File: src/rtl/aes_pkg.sv
// Shared AES controller definitions: block width, round counts and FSM state type.
package aes_pkg;

  localparam int AES_BLOCK_W = 128;

  localparam int AES128_NR = 10;
  localparam int AES192_NR = 12;
  localparam int AES256_NR = 14;

  typedef enum logic [2:0] {
    IDLE,
    KEY0,
    RKEY,
    ROUND,
    DONE
  } aes_ctrl_state_t;

endpackage

File: src/rtl/aes_round_ctrl.sv
// Iterative AES encryption controller: sequences key fetches and datapath rounds.
// Define AES_ABORT_EN to add the abort input, which returns any busy state to IDLE.
module aes_round_ctrl
  import aes_pkg::*;
#(
  parameter int NR = AES128_NR
) (
  input  logic                   clk,
  input  logic                   rst_n,
`ifdef AES_ABORT_EN
  input  logic                   abort,
`endif
  input  logic                   in_valid,
  output logic                   in_ready,
  input  logic [AES_BLOCK_W-1:0] in_block,
  output logic                   out_valid,
  input  logic                   out_ready,
  output logic [AES_BLOCK_W-1:0] out_block,
  output logic                   rk_req,
  output logic [3:0]             rk_idx,
  input  logic                   rk_ack,
  input  logic [AES_BLOCK_W-1:0] rk_data,
  output logic [AES_BLOCK_W-1:0] dp_state,
  output logic [AES_BLOCK_W-1:0] dp_key,
  output logic                   dp_final,
  input  logic [AES_BLOCK_W-1:0] dp_result,
  output logic                   busy
);

  if (!(NR == AES128_NR || NR == AES192_NR || NR == AES256_NR)) begin : g_bad_nr
    $error("aes_round_ctrl: NR must be 10, 12 or 14");
  end

  localparam logic [3:0] NR_L = 4'(NR);

  aes_ctrl_state_t       state_q, state_d;
  logic [AES_BLOCK_W-1:0] st_q, st_d;
  logic [AES_BLOCK_W-1:0] key_q, key_d;
  logic [3:0]             rnd_q, rnd_d;

  always_ff @(posedge clk or negedge rst_n) begin
    if (!rst_n) begin
      state_q <= IDLE;
      st_q    <= '0;
      key_q   <= '0;
      rnd_q   <= '0;
    end else begin
      state_q <= state_d;
      st_q    <= st_d;
      key_q   <= key_d;
      rnd_q   <= rnd_d;
    end
  end

  always_comb begin
    state_d = state_q;
    st_d    = st_q;
    key_d   = key_q;
    rnd_d   = rnd_q;
    case (state_q)
      IDLE: if (in_valid) begin
        st_d    = in_block;
        rnd_d   = '0;
        state_d = KEY0;
      end
      KEY0: if (rk_ack) begin
        st_d    = st_q ^ rk_data;
        rnd_d   = 4'd1;
        state_d = RKEY;
      end
      RKEY: if (rk_ack) begin
        key_d   = rk_data;
        state_d = ROUND;
      end
      ROUND: begin
        st_d = dp_result;
        if (rnd_q == NR_L) state_d = DONE;
        else begin
          rnd_d   = rnd_q + 4'd1;
          state_d = RKEY;
        end
      end
      DONE: if (out_ready) state_d = IDLE;
      default: state_d = IDLE;
    endcase
`ifdef AES_ABORT_EN
    // Abort wins over any ack/handshake; wipe the partial block so nothing lingers.
    if (abort && state_q != IDLE) begin
      state_d = IDLE;
      st_d    = '0;
      key_d   = '0;
      rnd_d   = '0;
    end
`endif
  end

  // in_ready is gated by rst_n so it reads 0 throughout reset, not just after.
  assign in_ready  = (state_q == IDLE) && rst_n;
  assign busy      = (state_q != IDLE);
  assign out_valid = (state_q == DONE);
  assign out_block = st_q;
  assign rk_req    = (state_q == KEY0) || (state_q == RKEY);
  assign rk_idx    = (state_q == RKEY) ? rnd_q : 4'd0;
  assign dp_state  = st_q;
  assign dp_key    = key_q;
  assign dp_final  = (state_q == ROUND) && (rnd_q == NR_L);

endmodule

File: config.mk
export PLATFORM = ihp-sg13g2
export DESIGN_NAME = aes_round_ctrl
export DESIGN_NICKNAME = d
export VERILOG_FILES = /design/src/rtl/aes_pkg.sv /design/src/rtl/aes_round_ctrl.sv
export SDC_FILE = /design/constraint.sdc
export NUM_CORES = 1
export LEC_CHECK = 0
export ABC_AREA = 1
export BUFFER_PORTS_ARGS = -buffer_cell sg13g2_buf_2
export CORE_UTILIZATION = 50
export CTS_BUF_LIST = sg13g2_buf_8
export DETAILED_ROUTE_END_ITERATION = 16
export HOLD_SLACK_MARGIN = 0.1
export PLACE_DENSITY = 0.86
export SLEW_MARGIN = 25
export SYNTH_ARGS = -nofsm -noshare
export SYNTH_HDL_FRONTEND = slang
export SYNTH_SLANG_ARGS = --single-unit
export TNS_END_PERCENT = 100
File: constraint.sdc
create_clock -name clk -period 1.3 [get_ports clk]
set_clock_uncertainty 0.15 [all_clocks]
set_input_delay 0.26 -clock clk [delete_from_list [all_inputs] [get_ports clk]]
set_output_delay 0.26 -clock clk [all_outputs]
set_load 0.02 [all_outputs]
==> flow_metrics.env, run 1 <==
export IMPL_status="finished, violations left"
export IMPL_violations="negative setup slack"
export IMPL_power_density_mw_per_mm2=1284
export IMPL_top_usage_layer="Metal2"
export IMPL_area_growth_pct=48.60
export IMPL_hold_ws_ps=119.4
export IMPL_slew_viol_final=0
export IMPL_syn_area_mm2=0.02746
export IMPL_start_util_pct=50.95
export IMPL_synth_top_cell_area_share_pct=46.92
export IMPL_p_switching_mw=20.08
export IMPL_max_vdd_ir_drop_mv=43.38
export IMPL_metal4_usage_pct=3.230
export IMPL_layout_setup_ws_ps=-114.7
export IMPL_end_kind="output port"
export IMPL_metal3_usage_pct=24.80
export IMPL_drt_drc_violations_left=0
export IMPL_drive_gt1_share_pct=44.65
export IMPL_antenna_found_initial=0
export IMPL_grt_setup_unrepaired="yes"
export IMPL_grt_pass1_wl_um=146900
export IMPL_path_class="reg -> out"
export IMPL_syn_inst=1696
export IMPL_routabilityCongestion=0.6527
export IMPL_clock_path_buffers=3
export IMPL_grtUsageTotal_pct=17.95
export IMPL_hold_viol=0
export IMPL_syn_num_nets=2085
export IMPL_avgSynthCellArea_um2=16.19
export IMPL_ys_top_cells_by_area="dfrbpq_1 47%, nand2_1 18%, mux2_1 8.5%"
export IMPL_yosysUniqueCellTypes=25
export IMPL_nWellTaps=0
export IMPL_fmax_mhz=706.9
export IMPL_cts_sink_count=263
export IMPL_port_buffers=781
export IMPL_grt_max_degree=9
export IMPL_nNetsFinal=3142
export IMPL_placement_rows=61
export IMPL_wl_per_cell_um=41.08
export IMPL_start_kind="flop"
export IMPL_place_ws_ps=-136.6
export IMPL_first_global_vias=16820
export IMPL_tns_ps=-5795
export IMPL_synth_most_common_cell="nand2_1"
export IMPL_clk_latency_ps=280
export IMPL_setup_viol_count_final=144
export IMPL_min_path_type="in -> reg"
export IMPL_synth_seq_cells=263
export IMPL_cp_slowest_cell="dfrbpq_2"
export IMPL_worstPathMaxFanout=5
export IMPL_p_clk_share_pct=9.8
export IMPL_worst_pin_slew_ps=326.1
export IMPL_vias=18300
export IMPL_ios=782
export IMPL_slowest_delay_ps=200
export IMPL_arrival_ps=1000
export IMPL_core_area_mm2=0.05390
export IMPL_cts_tree="built"
export IMPL_cts_buffers=42
export IMPL_chipWidth_um=269.4
export IMPL_htreeDepth=3
export IMPL_viasPerCell=6.632
export IMPL_path_cells="nor2_2 > buf_2 > nand2_2 > nor2_2 > buf_2"
export IMPL_yosys_top_cells_count="686 x nand2_1, 263 x dfrbpq_1, 141 x buf_1, 135 x nand3_1"
export IMPL_p_int_mw=32.31
export IMPL_drt_iter0_drc=2116
export IMPL_drv_fanout=0
export IMPL_relSlewSlack_pct=86.99
export IMPL_grt_ovfl_total=0
export IMPL_utilization_pct=75.71
export IMPL_routed_wl_um=113300
export IMPL_die_height_um=269.4
export IMPL_grtUsagemetal2_pct=46.37
export IMPL_yosysSeqAreaShare_pct=46.92
export IMPL_netSwitchingFraction_pct=38.33
export IMPL_ant_nets=0
export IMPL_seq_power_share_pct=37.9
export IMPL_fin_crit_ps=1415
export IMPL_cp_data_required_time_ps=890
export IMPL_cellLeakagePower_nw=1320
export IMPL_clk_pin_slew_ps=30
export IMPL_max_cap_violations=0
export IMPL_hpwl_um=72260
export IMPL_synth_top_flop_cell="dfrbpq_1"
export IMPL_diodes=0
export IMPL_yosys_area_top_type="dfrbpq_1"
export IMPL_root_buffer="buf_8"
export IMPL_drtPass1Iterations=6
export IMPL_finalCritPeriodShare_pct=108.8
export IMPL_ys_warn_count=1
export IMPL_die_area_mm2=0.07255
export IMPL_pwr_share_comb_pct=52.3
==> worst max-delay path, delay by kind of cell, from the launching register on <==
family                 cells  cell delay, ps
AND/OR/NAND/NOR            3             300
flip-flops                 1             200
buffers and inverters      2             230
==> logic make-up (layout without fill, tap and decap cells) <==
group                  count (synthesis)  count (layout)  share of synthesized area (%)
buffers and inverters                228            1291                          10.34
flip-flops                           263             263                          46.92
XOR/XNOR                             129             129                          6.819
multiplexers                         128             128                          8.457
AO/OA/AOI/OAI                          6               6                         0.2114
AND/OR/NAND/NOR                      942             942                          27.25
==> routing by layer <==
metal	vias to the layer above	wire length [µm]	share of wire [%]
Metal1	7578	-	-
Metal2	8820	53800	47
Metal3	1843	43490	38
Metal4	58	15620	14
Metal5	-	441	0.39
==> what timing repair did <==
item,4_1_cts,5_1_grt
pin swaps,7,31
setup buffers,9,16
gates cloned,0,0
hold buffers,160,0
gates resized for setup,33,188
hold endpoints to repair,151,0
endpoints found under the setup margin,140,208
==> area by class of cell <==
cell class / count / area (µm²)
Multi-Input combinational cell: 1205 / 12080
Sequential cell: 263 / 12890
Clock inverter: 1 / 5.443
Clock buffer: 49 / 1156
Timing Repair Buffer: 1230 / 14570
Inverter: 11 / 99.79
Fill cell: 1853 / 13090
==> per-stage QoR <==
stage                     area (µm²)  total power, mW  cells
final                          40810            52.39   2759
after floorplan                27460            32.84   1696
after global routing           40810            54.02   2759
after detailed placement       35330            41.88   2524
after CTS                      39360            47.47   2743
after global placement         35320            41.01   2522
==> flip-flops by register name, summed over array words and instances, names as in the netlist <==
name	cells
dp_key	128
dp_state	128
rnd_q	4
state_q	3
==> power groups by stage <==
stage,Combinational (mW),Clock (mW),Sequential (mW)
final,27.4,5.14,19.9
after global routing,28.6,5.35,20.1
after CTS,23.2,4.90,19.4
after detailed placement,22.4,0,19.5
after global placement,21.7,0,19.3
after floorplan,12.2,0,20.7
==> path summary, 6_finish.rpt <==
kind	endpoint	start	slack (ps)	cells past startpoint
min in group asynchronous	dp_state[28]	rst_n	230	2
max in group asynchronous	dp_key[101]	rst_n	190	3
max reg2reg	dp_state[28]	state_q[2]	-110	11
max	rk_idx[2]	state_q[2]	-110	5
min reg2reg	dp_key[58]	dp_key[58]	170	1
min	dp_state[105]	dp_result[105]	120	5
==> cell usage in the layout (no fill, tap or decap), drive strengths merged <==
cell         count
buf           1119
nand3b           1
xor2           128
nor2b            3
a21o             1
nor3             1
mux2           128
nor4             1
o21ai            3
dlygate4sd3    160
nand2b           3
nor2             8
xnor2            1
nand3          135
nand2          790
dfrbpq         263
inv             12
a21oi            2
Note: power is estimated with default switching activity, not from simulation.
==> run 2, diff against run 1 <==
SKIP_LAST_GASP = 1   (was not set)
clock period = 1.75 ns   (was 1.3 ns; I/O delays follow)
==> flow_metrics.env, run 2 (same netlist as run 1, synthesis figures left out) <==
export IMPL_cp_slowest_cell="dfrbpq_1"
export IMPL_crit_top_cell="nand2_1"
export IMPL_diodes=0
export IMPL_reg2regPathDepth=11
export IMPL_dr_wl_metal4_um=4441
export IMPL_tns_ps=0
export IMPL_r2r_start="state_q[2]"
export IMPL_place_ws_ps=116.6
export IMPL_wl_metal2_um=44910
export IMPL_ant_nets=0
export IMPL_cp_depth=11
export IMPL_finalCritPeriodShare_pct=94.65
export IMPL_die_area_mm2=0.07255
export IMPL_place_inst=2464
export IMPL_cp_data_required_time_ps=1760
export IMPL_port_buffers=781
export IMPL_vias=15200
export IMPL_metal3_usage_pct=22.89
export IMPL_hpwl_um=69580
export IMPL_max_vdd_ir_drop_mv=29.10
export IMPL_metal4_usage_pct=0.6757
export IMPL_final_cells=2599
export IMPL_power_mw=33.22
export IMPL_drt_iter0_drc=1033
export IMPL_final_common_cell="buf_2"
export IMPL_status="finished, final reports clean"
export IMPL_critical_path_startpoint="state_q[2]"
export IMPL_min_path_type="in -> reg"
export IMPL_grt_max_degree=9
export IMPL_path_cells="inv_1 > nand2_2 > nor2_1 > buf_8 > buf_1 > buf_4 > buf_1 > nand2_1 > nand3_1 > nand2_1 > nand2_1"
export IMPL_antenna_found_initial=0
export IMPL_drive_gt1_share_pct=38.13
export IMPL_layout_common_cells="812 x buf_2, 686 x nand2_1, 261 x dfrbpq_1"
export IMPL_placement_rows=61
export IMPL_arrival_ps=1670
export IMPL_first_global_vias=14780
export IMPL_end_kind="flop"
export IMPL_setup_viol_count_final=0
export IMPL_layout_setup_ws_ps=93.62
export IMPL_start_util_pct=50.95
export IMPL_drt_drc_violations_left=0
export IMPL_wl_per_cell_um=33.72
export IMPL_routed_wl_um=87630
export IMPL_cp_buffers_inverters=5
export IMPL_min_path_cells=2
export IMPL_grt_ovfl_total=0
export IMPL_area_growth_pct=31.32
export IMPL_root_buffer="buf_8"
export IMPL_metal3WireLength_um=38270
export IMPL_clk_latency_ps=280
export IMPL_cts_sink_count=263
export IMPL_htreeDepth=3
export IMPL_die_height_um=269.4
export IMPL_nWellTaps=0
export IMPL_grtUsageTotal_pct=14.24
export IMPL_routabilityCongestion=0.6537
export IMPL_fin_crit_ps=1656
export IMPL_chipWidth_um=269.4
export IMPL_relSlewSlack_pct=88.07
export IMPL_cts_buffers=43
export IMPL_worst_pin_slew_ps=299.1
export IMPL_grtUsagemetal2_pct=34.62
export IMPL_worstPathMaxFanout=8
export IMPL_cp_top_family="buffers and inverters"
export IMPL_viasPerCell=5.848
export IMPL_placed_area_mm2=0.03354
export IMPL_fmax_mhz=603.7
export IMPL_nNetsFinal=2981
export IMPL_fin_area_mm2=0.03606
export IMPL_path_class="reg -> reg"
export IMPL_hold_ws_ps=133.7
export IMPL_clk_pin_slew_ps=40
export IMPL_cts_tree="built"
export IMPL_core_area_mm2=0.05390
export IMPL_power_density_mw_per_mm2=921.2
export IMPL_max_cap_violations=0
export IMPL_start_kind="flop"
export IMPL_drv_fanout=0
export IMPL_utilization_pct=66.90
export IMPL_ios=782
export IMPL_slew_viol_final=0
export IMPL_hold_viol=0
export IMPL_clock_path_buffers=3
export IMPL_top_usage_layer="Metal2"
export IMPL_drtPass1Iterations=5
export IMPL_grt_pass1_wl_um=118400
export IMPL_slowest_delay_ps=200
export IMPL_min_from="rk_data[19]"
export IMPL_cellLeakagePower_nw=1440
-- run 2: cell count changes in the layout (fill, tap and decap cells not counted), moves of 20 or more --
cell           before  now
buf_16             33    0
nand2_2           189  104
buf_8             123   59
buf_2             841  812
dlygate4sd3_1     160   81
buf_4              28    8
nand2_1           601  686
buf_1              94  157
-- run 2: repair_timing --
action | 4_1_cts | 5_1_grt
setup buffers | 0 | 2
hold buffers | 12 | 69
setup endpoints to repair | 0 | 1
resized for setup | 0 | 2
endpoints found under the hold margin | 12 | 69
-- run 2: worst paths after layout --
| path | end | slack (ps) |
|---|---|---|
| max | dp_state[17] | 90 |
| min | dp_key[19] | 130 |
| max reg2reg | dp_state[17] | 90 |
| min reg2reg | dp_key[119] | 170 |
| max in group asynchronous | dp_key[101] | 510 |
| min in group asynchronous | dp_key[14] | 260 |
-- run 2: cell type report --
type	instances	area, µm²
Timing Repair Buffer	1068	10180
Sequential cell	263	12890
Clock inverter	3	25.40
Inverter	11	74.39
Multi-Input combinational cell	1205	11740
Fill cell	2430	17840
Clock buffer	49	1156
-- run 2: power by group --
group          total (mW)  switching [mW]  internal [mW]
clock network        3.67            1.60           2.07
logic                15.0            8.85           6.19
registers            14.5            2.11           12.4
-- run 2: metal layers --
| layer | up-vias | part of all wire, % |
|---|---|---|
| Metal1 | 7248 | - |
| Metal2 | 7298 | 51 |
| Metal3 | 647 | 44 |
| Metal4 | 6 | 5.1 |
| Metal5 | - | 0.0068 |
==> run 3, diff against run 2 <==
BUFFER_PORTS_ARGS = not set   (was -buffer_cell sg13g2_buf_2)
CELL_PAD_IN_SITES_DETAIL_PLACEMENT = 1   (was not set)
CELL_PAD_IN_SITES_GLOBAL_PLACEMENT = 1   (was not set)
CORE_UTILIZATION = 48   (was 50)
DONT_BUFFER_PORTS = 1   (was not set)
PLACE_DENSITY = 0.85   (was 0.86)
clock period = 1.9 ns   (was 1.75 ns; I/O delays follow)
==> flow_metrics.env, run 3 (same netlist as run 1, synthesis figures left out) <==
export IMPL_port_buffers=0
export IMPL_nWellTaps=0
export IMPL_status="finished, final reports clean"
export IMPL_cellLeakagePower_nw=1691
export IMPL_routed_wl_um=82690
export IMPL_end_kind="flop"
export IMPL_placement_rows=62
export IMPL_fin_crit_ps=1726
export IMPL_slew_viol_final=0
export IMPL_utilization_pct=52.30
export IMPL_cts_sink_count=263
export IMPL_min_path_type="in -> async"
export IMPL_regArea_mm2=0.01288
export IMPL_regToRegSetupSlack_ps=190
export IMPL_wl_per_cell_um=45.79
export IMPL_multi_input_area_mm2=0.01174
export IMPL_fmax_mhz=579.2
export IMPL_ios=782
export IMPL_drt_iter0_drc=821
export IMPL_layout_common_cells="686 x nand2_1, 263 x dfrbpq_1, 135 x nand3_1"
export IMPL_final_common_cell="nand2_1"
export IMPL_cts_buffers=42
export IMPL_finalCritPeriodShare_pct=90.87
export IMPL_setup_viol_count_final=0
export IMPL_cts_tree="built"
export IMPL_first_global_vias=12830
export IMPL_viasPerCell=6.900
export IMPL_root_buffer="buf_8"
export IMPL_clock_path_buffers=3
export IMPL_grt_ovfl_total=0
export IMPL_hold_ws_ps=73.26
export IMPL_tns_ps=0
export IMPL_worst_pin_slew_ps=383.6
export IMPL_hold_viol=0
export IMPL_arrival_ps=1750
export IMPL_drv_fanout=0
export IMPL_clk_latency_ps=280
export IMPL_die_height_um=274.2
export IMPL_power_density_mw_per_mm2=946.0
export IMPL_drt_drc_violations_left=0
export IMPL_die_area_mm2=0.07518
export IMPL_routabilityCongestion=0.6700
export IMPL_path_class="in -> reg"
export IMPL_grtUsageTotal_pct=13.81
export IMPL_max_cap_violations=0
export IMPL_cp_data_required_time_ps=1920
export IMPL_antenna_found_initial=0
export IMPL_core_area_mm2=0.05591
export IMPL_area_growth_pct=6.488
export IMPL_start_util_pct=49.12
export IMPL_start_kind="input pin"
export IMPL_vias=12460
export IMPL_grt_pass1_wl_um=117400
export IMPL_htreeDepth=3
export IMPL_fillers=3622
export IMPL_grt_setup_unrepaired="no"
export IMPL_relSlewSlack_pct=84.70
export IMPL_ant_nets=0
export IMPL_diodes=0
export IMPL_placed_area_mm2=0.02593
export IMPL_worstPathMaxFanout=8
export IMPL_nNetsFinal=2189
export IMPL_max_vdd_ir_drop_mv=14.65
export IMPL_chipWidth_um=274.2
export IMPL_fin_area_mm2=0.02924
export IMPL_drtPass1Iterations=4
export IMPL_hpwl_um=59180
export IMPL_drive_gt1_share_pct=10.85
export IMPL_grt_max_degree=265
export IMPL_clk_pin_slew_ps=30
run 3: layout make-up:
class                           instances  share of cell area, %
Multi-Input combinational cell       1205                  40.15
Clock buffer                           49                  3.952
Timing Repair Buffer                  277                  11.57
Inverter                               11                 0.2544
Clock inverter                          1                0.01861
Sequential cell                       263                  44.06
run 3: repair_timing:
item	CTS	global route
pin swaps	1	0
resized for setup	0	2
endpoints found under the setup margin	1	21
endpoints found under the hold margin	130	8
setup buffers	1	0
hold buffers	130	1
run 3: where the power goes:
| part | switching [mW] | internal, mW |
|---|---|---|
| logic | 4.60 | 3.58 |
| clock network | 1.54 | 1.90 |
| registers | 4.62 | 11.4 |
| total | 10.8 | 16.9 |
run 3: worst paths after layout:
kind | to | depth (start not counted) | from
max in group asynchronous | dp_key[24] | 1 | rst_n
min in group clk | dp_state[93] | 4 | dp_result[93]
worst min register to register | rnd_q[3] | 2 | rnd_q[3]
worst max register to register | dp_state[39] | 10 | state_q[2]
worst max-delay path | dp_state[48] | 10 | rk_ack
worst min-delay path | dp_key[75] | 0 | rst_n
run 3: metal layers:
metal / vias up / GRT usage, % / wire, µm
Metal4: 2 / 0.5828 / 3370
Metal2: 6359 / 34.47 / 42790
Metal3: 422 / 21.54 / 36510
Metal5: - / 0 / 21
Metal1: 5679 / - / -
run 3: through the flow:
| stage | total power [mW] | std cells | setup slack (ps) |
|---|---|---|---|
| 4_1_cts | 27.21 | 1805 | 31.67 |
| 3_5_place_dp | 23.68 | 1624 | 85.81 |
| 2_1_floorplan | 22.47 | 1696 | 638.9 |
| 6_report | 27.66 | 1806 | 173.5 |
| 3_3_place_gp | 23.21 | 1624 | 209.4 |
| 5_1_grt | 28.96 | 1806 | 29.17 |
run 3: worst max-delay path, stage by stage:
cell,delay (ps)
dlygate4sd3_1,360
inv_1,70
nand3_1,70
nand2_1,70
nor2b_2,170
buf_4,190
buf_2,120
buf_1,150
nand2_1,110
nand2_1,60
